`src/rtl/branch_resolve_ctrl_pkg.sv`:
```
// Shared definitions for the ID-stage branch controller: op codes, FSM
// encoding and the branch-target helper.
package br_pkg;

   localparam logic [2:0] BR_NONE = 3'b000;
   localparam logic [2:0] BR_BEQ  = 3'b001;
   localparam logic [2:0] BR_BNE  = 3'b010;
   localparam logic [2:0] BR_CBCL = 3'b011;

   typedef enum logic [1:0] {
      ST_IDLE    = 2'd0,
      ST_WAIT    = 2'd1,
      ST_RESOLVE = 2'd2
   } br_state_e;

   // Target wraps modulo 2^32; no overflow is reported.
   function automatic logic [31:0] br_target(input logic [31:0] pc,
                                             input logic [15:0] imm);
      return pc + 32'd4 + {{14{imm[15]}}, imm, 2'b00};
   endfunction

endpackage

```
`src/rtl/branch_resolve_ctrl_cmp.sv`:
```
// Branch condition evaluator: decides whether the branch in ID would be
// taken from the forwarded operands.
module branch_cmp
   import br_pkg::*;
(
   input  logic [31:0] rs_val,
   input  logic [31:0] rt_val,
   input  logic [2:0]  op,
   output logic        allow
);

   always_comb begin
      allow = 1'b0;
      case (op)
         BR_BEQ:  allow = (rs_val == rt_val);
         BR_BNE:  allow = (rs_val != rt_val);
         BR_CBCL: allow = rs_val[31];
         default: allow = 1'b0;
      endcase
   end

endmodule

```
`src/rtl/branch_resolve_ctrl.sv`:
```
// ID-stage branch controller: load-use hazard hold, branch resolve and PC
// redirect, stall watchdog and debug counters.
//
//  state   | meaning
//  --------+-----------------------------------------------------------
//  IDLE    | no branch held in ID (no-hazard branches resolve here)
//  WAIT    | branch held in ID waiting on an E/M producer
//  RESOLVE | held branch left ID last cycle
module branch_resolve_ctrl
   import br_pkg::*;
#(
   parameter int WDOG_MAX = 64,
   parameter int CNT_W    = 32
) (
   input  logic             clk,
   input  logic             reset_n,
   input  logic             flush,
   input  logic             id_valid,
   input  logic [2:0]       id_br_op,
   input  logic [4:0]       id_rs,
   input  logic [4:0]       id_rt,
   input  logic [31:0]      rs_val,
   input  logic [31:0]      rt_val,
   input  logic [31:0]      id_pc,
   input  logic [15:0]      id_imm16,
   input  logic [4:0]       e_wa,
   input  logic [4:0]       m_wa,
   input  logic             e_rdy,
   input  logic             m_rdy,
   output logic             stall,
   output logic             redirect,
   output logic [31:0]      redirect_pc,
   output logic             wdog_err,
   output logic [CNT_W-1:0] taken_cnt,
   output logic [CNT_W-1:0] stall_cnt
);

   localparam logic [7:0] WDOG_LIM = 8'(WDOG_MAX);

   br_state_e  state, state_nxt;
   logic [7:0] wait_cnt, wait_nxt;
   logic       use_rt, rs_hit, rt_hit, hz, cmp_allow;

   branch_cmp u_cmp (
      .rs_val (rs_val),
      .rt_val (rt_val),
      .op     (id_br_op),
      .allow  (cmp_allow)
   );

   assign use_rt = (id_br_op == BR_BEQ) || (id_br_op == BR_BNE);
   assign rs_hit = (id_rs != 5'd0) &&
                   (((id_rs == e_wa) && !e_rdy) || ((id_rs == m_wa) && !m_rdy));
   assign rt_hit = (id_rt != 5'd0) &&
                   (((id_rt == e_wa) && !e_rdy) || ((id_rt == m_wa) && !m_rdy));
   assign hz     = id_valid && (rs_hit || (use_rt && rt_hit));

   // Outputs are held low during reset so IF/ID never freeze on stale inputs.
   assign stall       = reset_n && hz && !flush;
   assign redirect    = reset_n && id_valid && !hz && !flush && cmp_allow;
   assign redirect_pc = br_target(id_pc, id_imm16);

   always_comb begin
      state_nxt = state;
      wait_nxt  = wait_cnt;
      case (state)
         ST_WAIT: begin
            if (!id_valid) begin
               state_nxt = ST_IDLE;
               wait_nxt  = 8'd0;
            end else if (!hz) begin
               state_nxt = ST_RESOLVE;
               wait_nxt  = 8'd0;
            end else if (wait_cnt != 8'hFF) begin
               wait_nxt = wait_cnt + 8'd1;
            end
         end
         default: begin
            if (hz) begin
               state_nxt = ST_WAIT;
               wait_nxt  = 8'd1;
            end else begin
               state_nxt = ST_IDLE;
               wait_nxt  = 8'd0;
            end
         end
      endcase
      if (flush) begin
         state_nxt = ST_IDLE;
         wait_nxt  = 8'd0;
      end
   end

   always_ff @(posedge clk) begin
      if (!reset_n) begin
         state     <= ST_IDLE;
         wait_cnt  <= 8'd0;
         wdog_err  <= 1'b0;
         taken_cnt <= '0;
         stall_cnt <= '0;
      end else begin
         state    <= state_nxt;
         wait_cnt <= wait_nxt;
         if ((state == ST_WAIT) && (wait_cnt == WDOG_LIM))
            wdog_err <= 1'b1;
         if (redirect)
            taken_cnt <= taken_cnt + 1'b1;
         if (stall)
            stall_cnt <= stall_cnt + 1'b1;
      end
   end

endmodule

```
`config.mk`:
```
export PLATFORM = asap7
export DESIGN_NAME = branch_resolve_ctrl
export DESIGN_NICKNAME = d
export VERILOG_FILES = /design/src/rtl/branch_resolve_ctrl_pkg.sv /design/src/rtl/branch_resolve_ctrl_cmp.sv /design/src/rtl/branch_resolve_ctrl.sv
export SDC_FILE = /design/constraint.sdc
export NUM_CORES = 1
export LEC_CHECK = 0
export ABC_CLOCK_PERIOD_IN_PS = 480
export BUFFER_PORTS_ARGS = -buffer_cell BUFx2_ASAP7_75t_R
export CORE_MARGIN = 2.5
export CORE_UTILIZATION = 50
export CORNER = TC
export DETAILED_ROUTE_END_ITERATION = 16
export PLACE_DENSITY = 0.78
export SLEW_MARGIN = 10
export SYNTH_ARGS = -nofsm -noshare
export SYNTH_HDL_FRONTEND = slang
export SYNTH_SLANG_ARGS = --single-unit
```
`constraint.sdc`:
```
# times in ps, capacitances in fF
create_clock -name clk -period 480 [get_ports clk]
set_input_delay 72 -clock clk [delete_from_list [all_inputs] [get_ports clk]]
set_output_delay 72 -clock clk [all_outputs]
set_load 0.5 [all_outputs]
```
Yosys cells after proc, flatten, opt, wreduce, memory -nomap -nowiden
Cells that the tools add are included.
- $add $sub $neg: 5
- eq/ne operators: 14
- multiplexer cells: 10
- bitwise gates (word level): 1
- reductions and logical operators: 26
- operators with widths (operator ; number):
    $add 32x1->32 const B ; 2
    $add 32x3->32 const B ; 1
    $add 32x32->32 ; 1
    $eq 32x32->1 ; 1
    $mux 8 ; 4
    $ne 32x32->1 ; 1
    $eq 5x5->1 ; 4
    $logic_and 1x1->1 ; 15
    $reduce_bool 5->1 ; 2
    $add 8x1->8 const B ; 1
    $eq 8x7->1 const B ; 1
    $ne 8x8->1 const B ; 1
    $eq 3x2->1 const B ; 2
    $mux 2 ; 3
    $logic_not 1->1 ; 4
    $logic_or 1x1->1 ; 4
    $ne 4x4->1 const B ; 1
    $eq 3x1->1 const B ; 1
    $ne 3x3->1 const B ; 1
    $pmux 1 s3 ; 1
    $eq 2x1->1 const B ; 1
    $mux 1 ; 2
    $reduce_or 2->1 ; 1
    $not 1->1 ; 1
- register bits after elaboration: 75
- input bits: 141
- output and inout port bits: 99
- word-level logic and storage cells: 61

Logic depth before layout (Yosys ltp)
Gate-level depths: netlist of the first run.
- depth after elaboration: 11
- mapped depth: 10
- mapped depth without buffers: 10

Hierarchy
Synthesis of the first run repeated with hierarchy kept, for this count alone.
- cell total of the unflattened synthesis: 785
- area total of the unflattened synthesis: 97.044 um^2
- by module, submodules not included (module ; times used ; cells an instance ; area each (um^2) ; sequential area each (um^2)):
    branch_resolve_ctrl ; 1 ; 736 ; 89.434 ; 21.870
    branch_cmp ; 1 ; 49 ; 7.611 ; 0.000

Least setup slack after synthesis of the first run
OpenSTA, ideal clock, no wires.
- path type: input to output
- start point: input id_pc[5]
- end point: output redirect_pc[29]
- data arrival time: 398.4 ps
- data required time: 408.0 ps
- path slack: 9.6 ps
- stages: 9
- path buffers: 0
- cells stage by stage: AND2x2 FAx1 OA33x2 AO221x1 NAND2x1 AO21x1 AO21x1 AO221x1 XOR2x2
- word-level cells in the longest chain between the ends: 2
- ends and longest elaborated chain (item ; RTL line ; source):
    start: declaration ; branch_resolve_ctrl.sv:24 ; input logic [31:0] id_pc,
    $add 32x3->32 ; branch_resolve_ctrl_pkg.sv:19 ; return pc + 32'd4 + {{14{imm[15]}}, imm, 2'b00};
    $add 32x32->32 ; branch_resolve_ctrl_pkg.sv:19 ;
    end: declaration ; branch_resolve_ctrl.sv:32 ; output logic [31:0] redirect_pc,
No other way between the ends.

Worst setup path in the final report of the first run
- start point: input id_pc[5]
- end point: output redirect_pc[27]
The elaborated chain is that of the path after synthesis.

==> flow_metrics.tcl, run 1 <==
set metrics [dict create \
    status "complete, no violations" \
    synthArstFlopShare 0 \
    die_h_um 19.3 \
    p_seq_frac 0.338 \
    max_cap_viol_count 0 \
    synthFlopType "DFFHQNx1" \
    worstSetupEndpointType "output port" \
    p_per_area_nw_per_um2 4290 \
    grt_usage 0.0825 \
    row_count 52 \
    slowest_delay_ps 59 \
    fill_cells 1112 \
    drive_gt1_frac 0.524 \
    grt_pass1_wl_mm 3.96 \
    tightestPinTransition_ps 139 \
    wl_per_cell_um 2.16 \
    route.detailed.drc 0 \
    ys_seq_area_frac 0.215 \
    final_nets 1254 \
    areaGrowthSynthToFinish_pct 24.5 \
    yosys.area.top_type "DFFHQNx1" \
    leakage_nw 116 \
    cts_made_buffers 9 \
    syn_avg_cell_area_um2 0.119 \
    syn_inst 857 \
    coreArea_um2 199 \
    die_area_um2 371 \
    clock_path_buffers 2 \
    hold_path.class "in -> reg" \
    combPwrFrac 0.365 \
    start_kind "input pin" \
    power_uw 544 \
    ff2ff_setup_slack_ps 40 \
    die_x_um 19.3 \
    syn_area_um2 102 \
    yosys_warnings 1 \
    path_clk_slew_ps 27 \
    gp_congestion 0.556 \
    numClockSinks 75 \
    htreeDepth 3 \
    power_frac_clock 0.297 \
    cp.arrival_ps 408 \
    start_util 0.511 \
    via_per_inst 6.95 \
    finalHoldViolCount 0 \
    yosysTopAreaCellShare 0.215 \
    drt_wl_total_mm 2.63 \
    syn_nets 1002 \
    rsz0062_at_grt "yes" \
    grt_max_degree 52 \
    yosys-top-cells-count "114 x INVx1, 106 x XNOR2x2, 75 x DFFHQNx1" \
    switching_share 0.289 \
    tritoncts "done" \
    drv_slew 0 \
    cts-root-buf "BUFx4" \
    cp_max_fo 3 \
    ys_types 38 \
    crit_chain "BUFx12f > AND2x4 > FAx1 > BUFx3 > AO211x2 > AO221x1 > AOI22x1 > OA211x2 > OR3x1 > AO21x1 > XNOR2x2 > BUFx3" \
    skew_ps 5.24 \
    synthTopCellsByArea "DFFHQNx1 21%, XNOR2x2 17%, AND2x2 5.6%" \
    finalSetupViolCount 0 \
    fmax_mhz 2080 \
    portBuffers 235 \
    peakVddDrop_v 0.00176 \
    crit_top_cell "BUFx3" \
    p_sw_uw 157 \
    clock_latency_ps 67 \
    period_needed_ps 480 \
    worst_path_max_delay_cell "FAx1" \
    synth.most_common_cell "INVx1" \
    antenna_cells 0 \
    required_ps 408 \
    drtPass1Iterations 4 \
    utilization 0.636 \
    drtIter0Drc 186 \
    p_int_uw 386 \
    fin_crit_sh 0.999 \
    io_pins 240 \
    post-dp-hpwl_mm 2.23 \
    first_global_vias 7998 \
    detail-route-antenna-nets 0 \
    relSlewSlack 0.567 \
    dr_total_vias 8469 \
    path_class "in -> out" \
    synth_seq_cells 75 \
    overflow 0 \
]
-- flip-flops by register name, indices dropped and copies added (netlist names) --
register / cells
taken_cnt: 32
state: 2
stall_cnt: 32
wait_cnt: 8
wdog_err: 1
-- cell usage in the layout (no fill, tap or decap), types with 3 or more instances in the layout --
cell type,n
AND2x2,63
AND3x1,42
AND4x1,31
AND5x1,7
AO21x1,42
AO221x1,8
AO32x1,13
AOI211x1,3
AOI21x1,5
BUFx12f,3
BUFx2,222
BUFx3,50
BUFx4,9
BUFx6f,3
DFFHQNx1,75
FAx1,4
INVx1,114
MAJx2,6
NAND2x1,31
NAND3x1,4
NOR2x1,29
NOR3x1,10
OA211x2,31
OA21x2,14
OAI21x1,14
OR2x2,30
OR3x1,45
OR4x1,33
OR5x1,14
XNOR2x2,106
XOR2x2,30
-- critical path, delay by kind of cell --
| family | cells | cell delay (ps) |
|---|---|---|
| buf+inv | 3 | 63 |
| simple gates | 2 | 38 |
| fa+ha+maj | 1 | 59 |
| xor+xnor | 1 | 35 |
| compound gates | 5 | 139 |
-- path summary, 6_finish.rpt --
check | start | to | depth (start not counted)
max | id_pc[5] | redirect_pc[27] | 12
min | flush | state[1] | 4
max reg2reg | taken_cnt[1] | taken_cnt[29] | 7
min reg2reg | stall_cnt[8] | stall_cnt[8] | 1
-- cell families after synthesis --
logic type | after synthesis | synth area share
AND/OR/NAND/NOR | 343 | 0.320
XOR/XNOR | 136 | 0.214
buffers and inverters | 151 | 0.0762
adder cells (fa/ha/maj) | 10 | 0.0157
AO/OA/AOI/OAI | 142 | 0.159
flip-flops | 75 | 0.215
-- what timing repair did --
item / in CTS / in global routing
resized for setup: 9 / 18
hold buffers: 0 / 0
setup buffers: 8 / 6
pin swaps: 21 / 28
setup endpoints to repair: 11 / 13
endpoints found under the hold margin: 0 / 0
-- power groups by stage --
stage,Clock [mW],Sequential (mW),Combinational [mW]
4_1_cts,0.162,0.184,0.194
5_1_grt,0.168,0.184,0.207
3_3_place_gp,0,0.192,0.189
3_5_place_dp,0,0.192,0.189
2_1_floorplan,0,0.192,0.126
6_report,0.161,0.184,0.199
-- routing by layer --
metal,up-vias,track usage,wire [µm]
M7,-,0,0
M6,0,0,0
M5,6,0.0362,203
M4,166,0.0679,414
M3,475,0.162,1200
M2,4368,0.140,812
M1,3454,-,-
-- cell type report --
type / count / area, µm² / share of cell area
flip-flops and latches: 75 / 21.9 / 0.172
inverters: 114 / 4.99 / 0.0393
repair buffers: 278 / 21.8 / 0.172
multi-input cells: 631 / 72.3 / 0.571
well taps: 104 / 3.03 / 0.0239
clock buffers: 11 / 1.79 / 0.0141
clock inverters: 5 / 0.977 / 0.00770
-- per-stage QoR --
| step | hold slack, ps | area, µm² | setup slack [ps] | cells | setup TNS, ps |
|---|---|---|---|---|---|
| after floorplan | 54.2 | 102 | 9.59 | 857 | 0 |
| after global placement | 56.2 | 122 | -9.30 | 1188 | -22.1 |
| after detailed placement | 57.7 | 122 | -12.5 | 1188 | -53.7 |
| after CTS | 55.1 | 126 | 0.194 | 1212 | 0 |
| after global routing | 56.6 | 127 | -11.0 | 1218 | -54.8 |
| final | 55.6 | 127 | 0.281 | 1218 | 0 |
Power figures use the tool's default switching activity.
==> run 2, diff against run 1 <==
ABC_CLOCK_PERIOD_IN_PS = 570   (was 480)
CAP_MARGIN = 30   (was not set)
CORE_ASPECT_RATIO = 1.5   (was not set)
clock period = 570 ps   (was 480 ps; I/O delays follow)
==> run 2 against run 1 <==
Register-to-register slack improved by 91 ps. Combinational power is 23% lower. Via count fell by 1.9%. Final cell count decreased by 1.1%. Clock-buffer cell count is the same. Non-clock buffer count fell by 36. Clock power down 31%. Power is 23% lower. Hold slack gained 0.14 ps. Sequential share of layout area rose by 0.62 points. Die area increased by 0.79%. Wire length increased by 1.6%. Critical path type unchanged. Largest power group is now sequential cells.
==> flow_metrics.tcl, run 2 (synthesis gave the netlist of run 1 again) <==
set metrics [dict create \
    leakage_nw 109 \
    htreeDepth 3 \
    fin_ws_ps 36.4 \
    p_per_area_nw_per_um2 3420 \
    coreArea_um2 197 \
    stdcell_area_um2 122 \
    fin_crit_sh 0.936 \
    fmax_mhz 1870 \
    p_seq_frac 0.370 \
    holdBufCountCts 0 \
    finalHoldViolCount 0 \
    combPwrFrac 0.367 \
    power_frac_clock 0.264 \
    worst_path_max_delay_cell "FAx1" \
    drtIter0Drc 191 \
    rsz0062_at_grt "no" \
    hold_path.class "reg -> reg" \
    die_x_um 16.7 \
    fill_cells 1145 \
    cts_made_buffers 9 \
    areaGrowthSynthToFinish_pct 20.2 \
    skew_ps 4.46 \
    cp.arrival_ps 448 \
    start_util 0.516 \
    wl_m2_um 825 \
    worstSetupEndpointType "output port" \
    relSlewSlack 0.247 \
    m3_length_mm 1.28 \
    final_common_cell "BUFx2" \
    portBuffers 235 \
    clock_path_buffers 2 \
    crit_buf_inv 3 \
    slowest_delay_ps 58 \
    post_dp_cell_area_um2 120 \
    die_area_um2 374 \
    cp_max_fo 3 \
    period_needed_ps 534 \
    drt_wl_total_mm 2.67 \
    grt_pass1_wl_mm 4.02 \
    grt_usage 0.0830 \
    row_count 63 \
    peakVddDrop_v 0.00124 \
    detail-route-antenna-nets 0 \
    final_nets 1218 \
    p_int_uw 298 \
    gp_congestion 0.558 \
    overflow 0 \
    path_clk_slew_ps 24 \
    start_kind "input pin" \
    wl_per_cell_um 2.22 \
    dr_wl_m4_um 425 \
    post-dp-hpwl_mm 2.30 \
    clock_latency_ps 65 \
    path_class "in -> out" \
    setup-tns-final_ps 0 \
    first_global_vias 7869 \
    route.detailed.drc 0 \
    p_sw_uw 121 \
    drive_gt1_frac 0.507 \
    via_per_inst 6.90 \
    crit_family "compound AO/OA/AOI/OAI gates" \
    drv_slew 0 \
    antenna_cells 0 \
    post-place-ws_ps 3.86 \
    drtPass1Iterations 4 \
    die_h_um 22.5 \
    numClockSinks 75 \
    required_ps 485 \
    largestRegisters "stall_cnt x32, taken_cnt x32, wait_cnt x8" \
    finalSetupViolCount 0 \
    dr_total_vias 8305 \
    cts-root-buf "BUFx4" \
    crit_chain "BUFx2 > AND2x2 > FAx1 > BUFx3 > OA33x2 > AO221x1 > NAND2x1 > AO21x1 > AO21x1 > AO221x1 > XOR2x2 > BUFx2" \
    io_pins 240 \
    status "complete, no violations" \
    tritoncts "done" \
    grt_max_degree 81 \
    tightestPinTransition_ps 241 \
    switching_share 0.289 \
    final_cell_mix "235 x BUFx2, 114 x INVx1, 106 x XNOR2x2" \
    max_cap_viol_count 0 \
]
run 2: cell count changes in the layout (fill, tap and decap cells not counted), moves of 2 or more:
cell	previous run	this run
BUFx3	50	6
BUFx2	222	235
BUFx12f	3	0
INVx3	1	4
AND2x2	63	65
AND2x4	2	0
BUFx6f	3	1
INVx6	2	0
run 2: path summary, 6_finish.rpt:
check / from / cells past startpoint / slack [ps] / end
max: id_pc[5] / 12 / 36 / redirect_pc[29]
min: stall_cnt[8] / 1 / 56 / stall_cnt[8]
max reg2reg: taken_cnt[1] / 7 / 131 / taken_cnt[29]
min reg2reg: stall_cnt[8] / 1 / 56 / stall_cnt[8]
run 2: cell type report:
cell class                 instances  area (µm²)  share of cell area
multi-input combinational        631        72.2               0.590
clock inverter                     5       0.394             0.00322
tap                              126        3.67              0.0300
inverter                         114        4.99              0.0407
timing repair buffer             242        17.8               0.145
sequential                        75        21.9               0.179
clock buffer                      11        1.47              0.0120
run 2: repair_timing:
action / 4_1_cts / 5_1_grt
gates resized for setup: 0 / 0
setup endpoints to repair: 0 / 4
setup buffers: 0 / 2
run 2: power by group through the flow:
| stage | combinational (mW) | clock (mW) | sequential (mW) |
|---|---|---|---|
| after floorplan | 0.106 | 0 | 0.162 |
| after CTS | 0.154 | 0.113 | 0.155 |
| after global placement | 0.153 | 0 | 0.162 |
| after detailed placement | 0.154 | 0 | 0.162 |
| final | 0.154 | 0.111 | 0.155 |
| after global routing | 0.161 | 0.117 | 0.155 |
run 2: metrics by stage:
step           cells  hold slack [ps]   util  total power, mW
5_1_grt         1204             58.7  0.620            0.433
2_1_floorplan    857             54.2      -            0.268
4_1_cts         1202             56.6  0.619            0.422
6_report        1204             55.7  0.620            0.419
3_3_place_gp    1186             57.4  0.610            0.315
3_5_place_dp    1186             56.9  0.610            0.316
run 2: layer usage:
metal / vias to the layer above / share of wire / GRT usage
M5: 0 / 0.050 / 0.0278
M7: - / 0 / 0
M2: 4337 / 0.31 / 0.139
M6: 0 / 0 / 0
M1: 3382 / - / -
M3: 477 / 0.48 / 0.172
M4: 109 / 0.16 / 0.0664
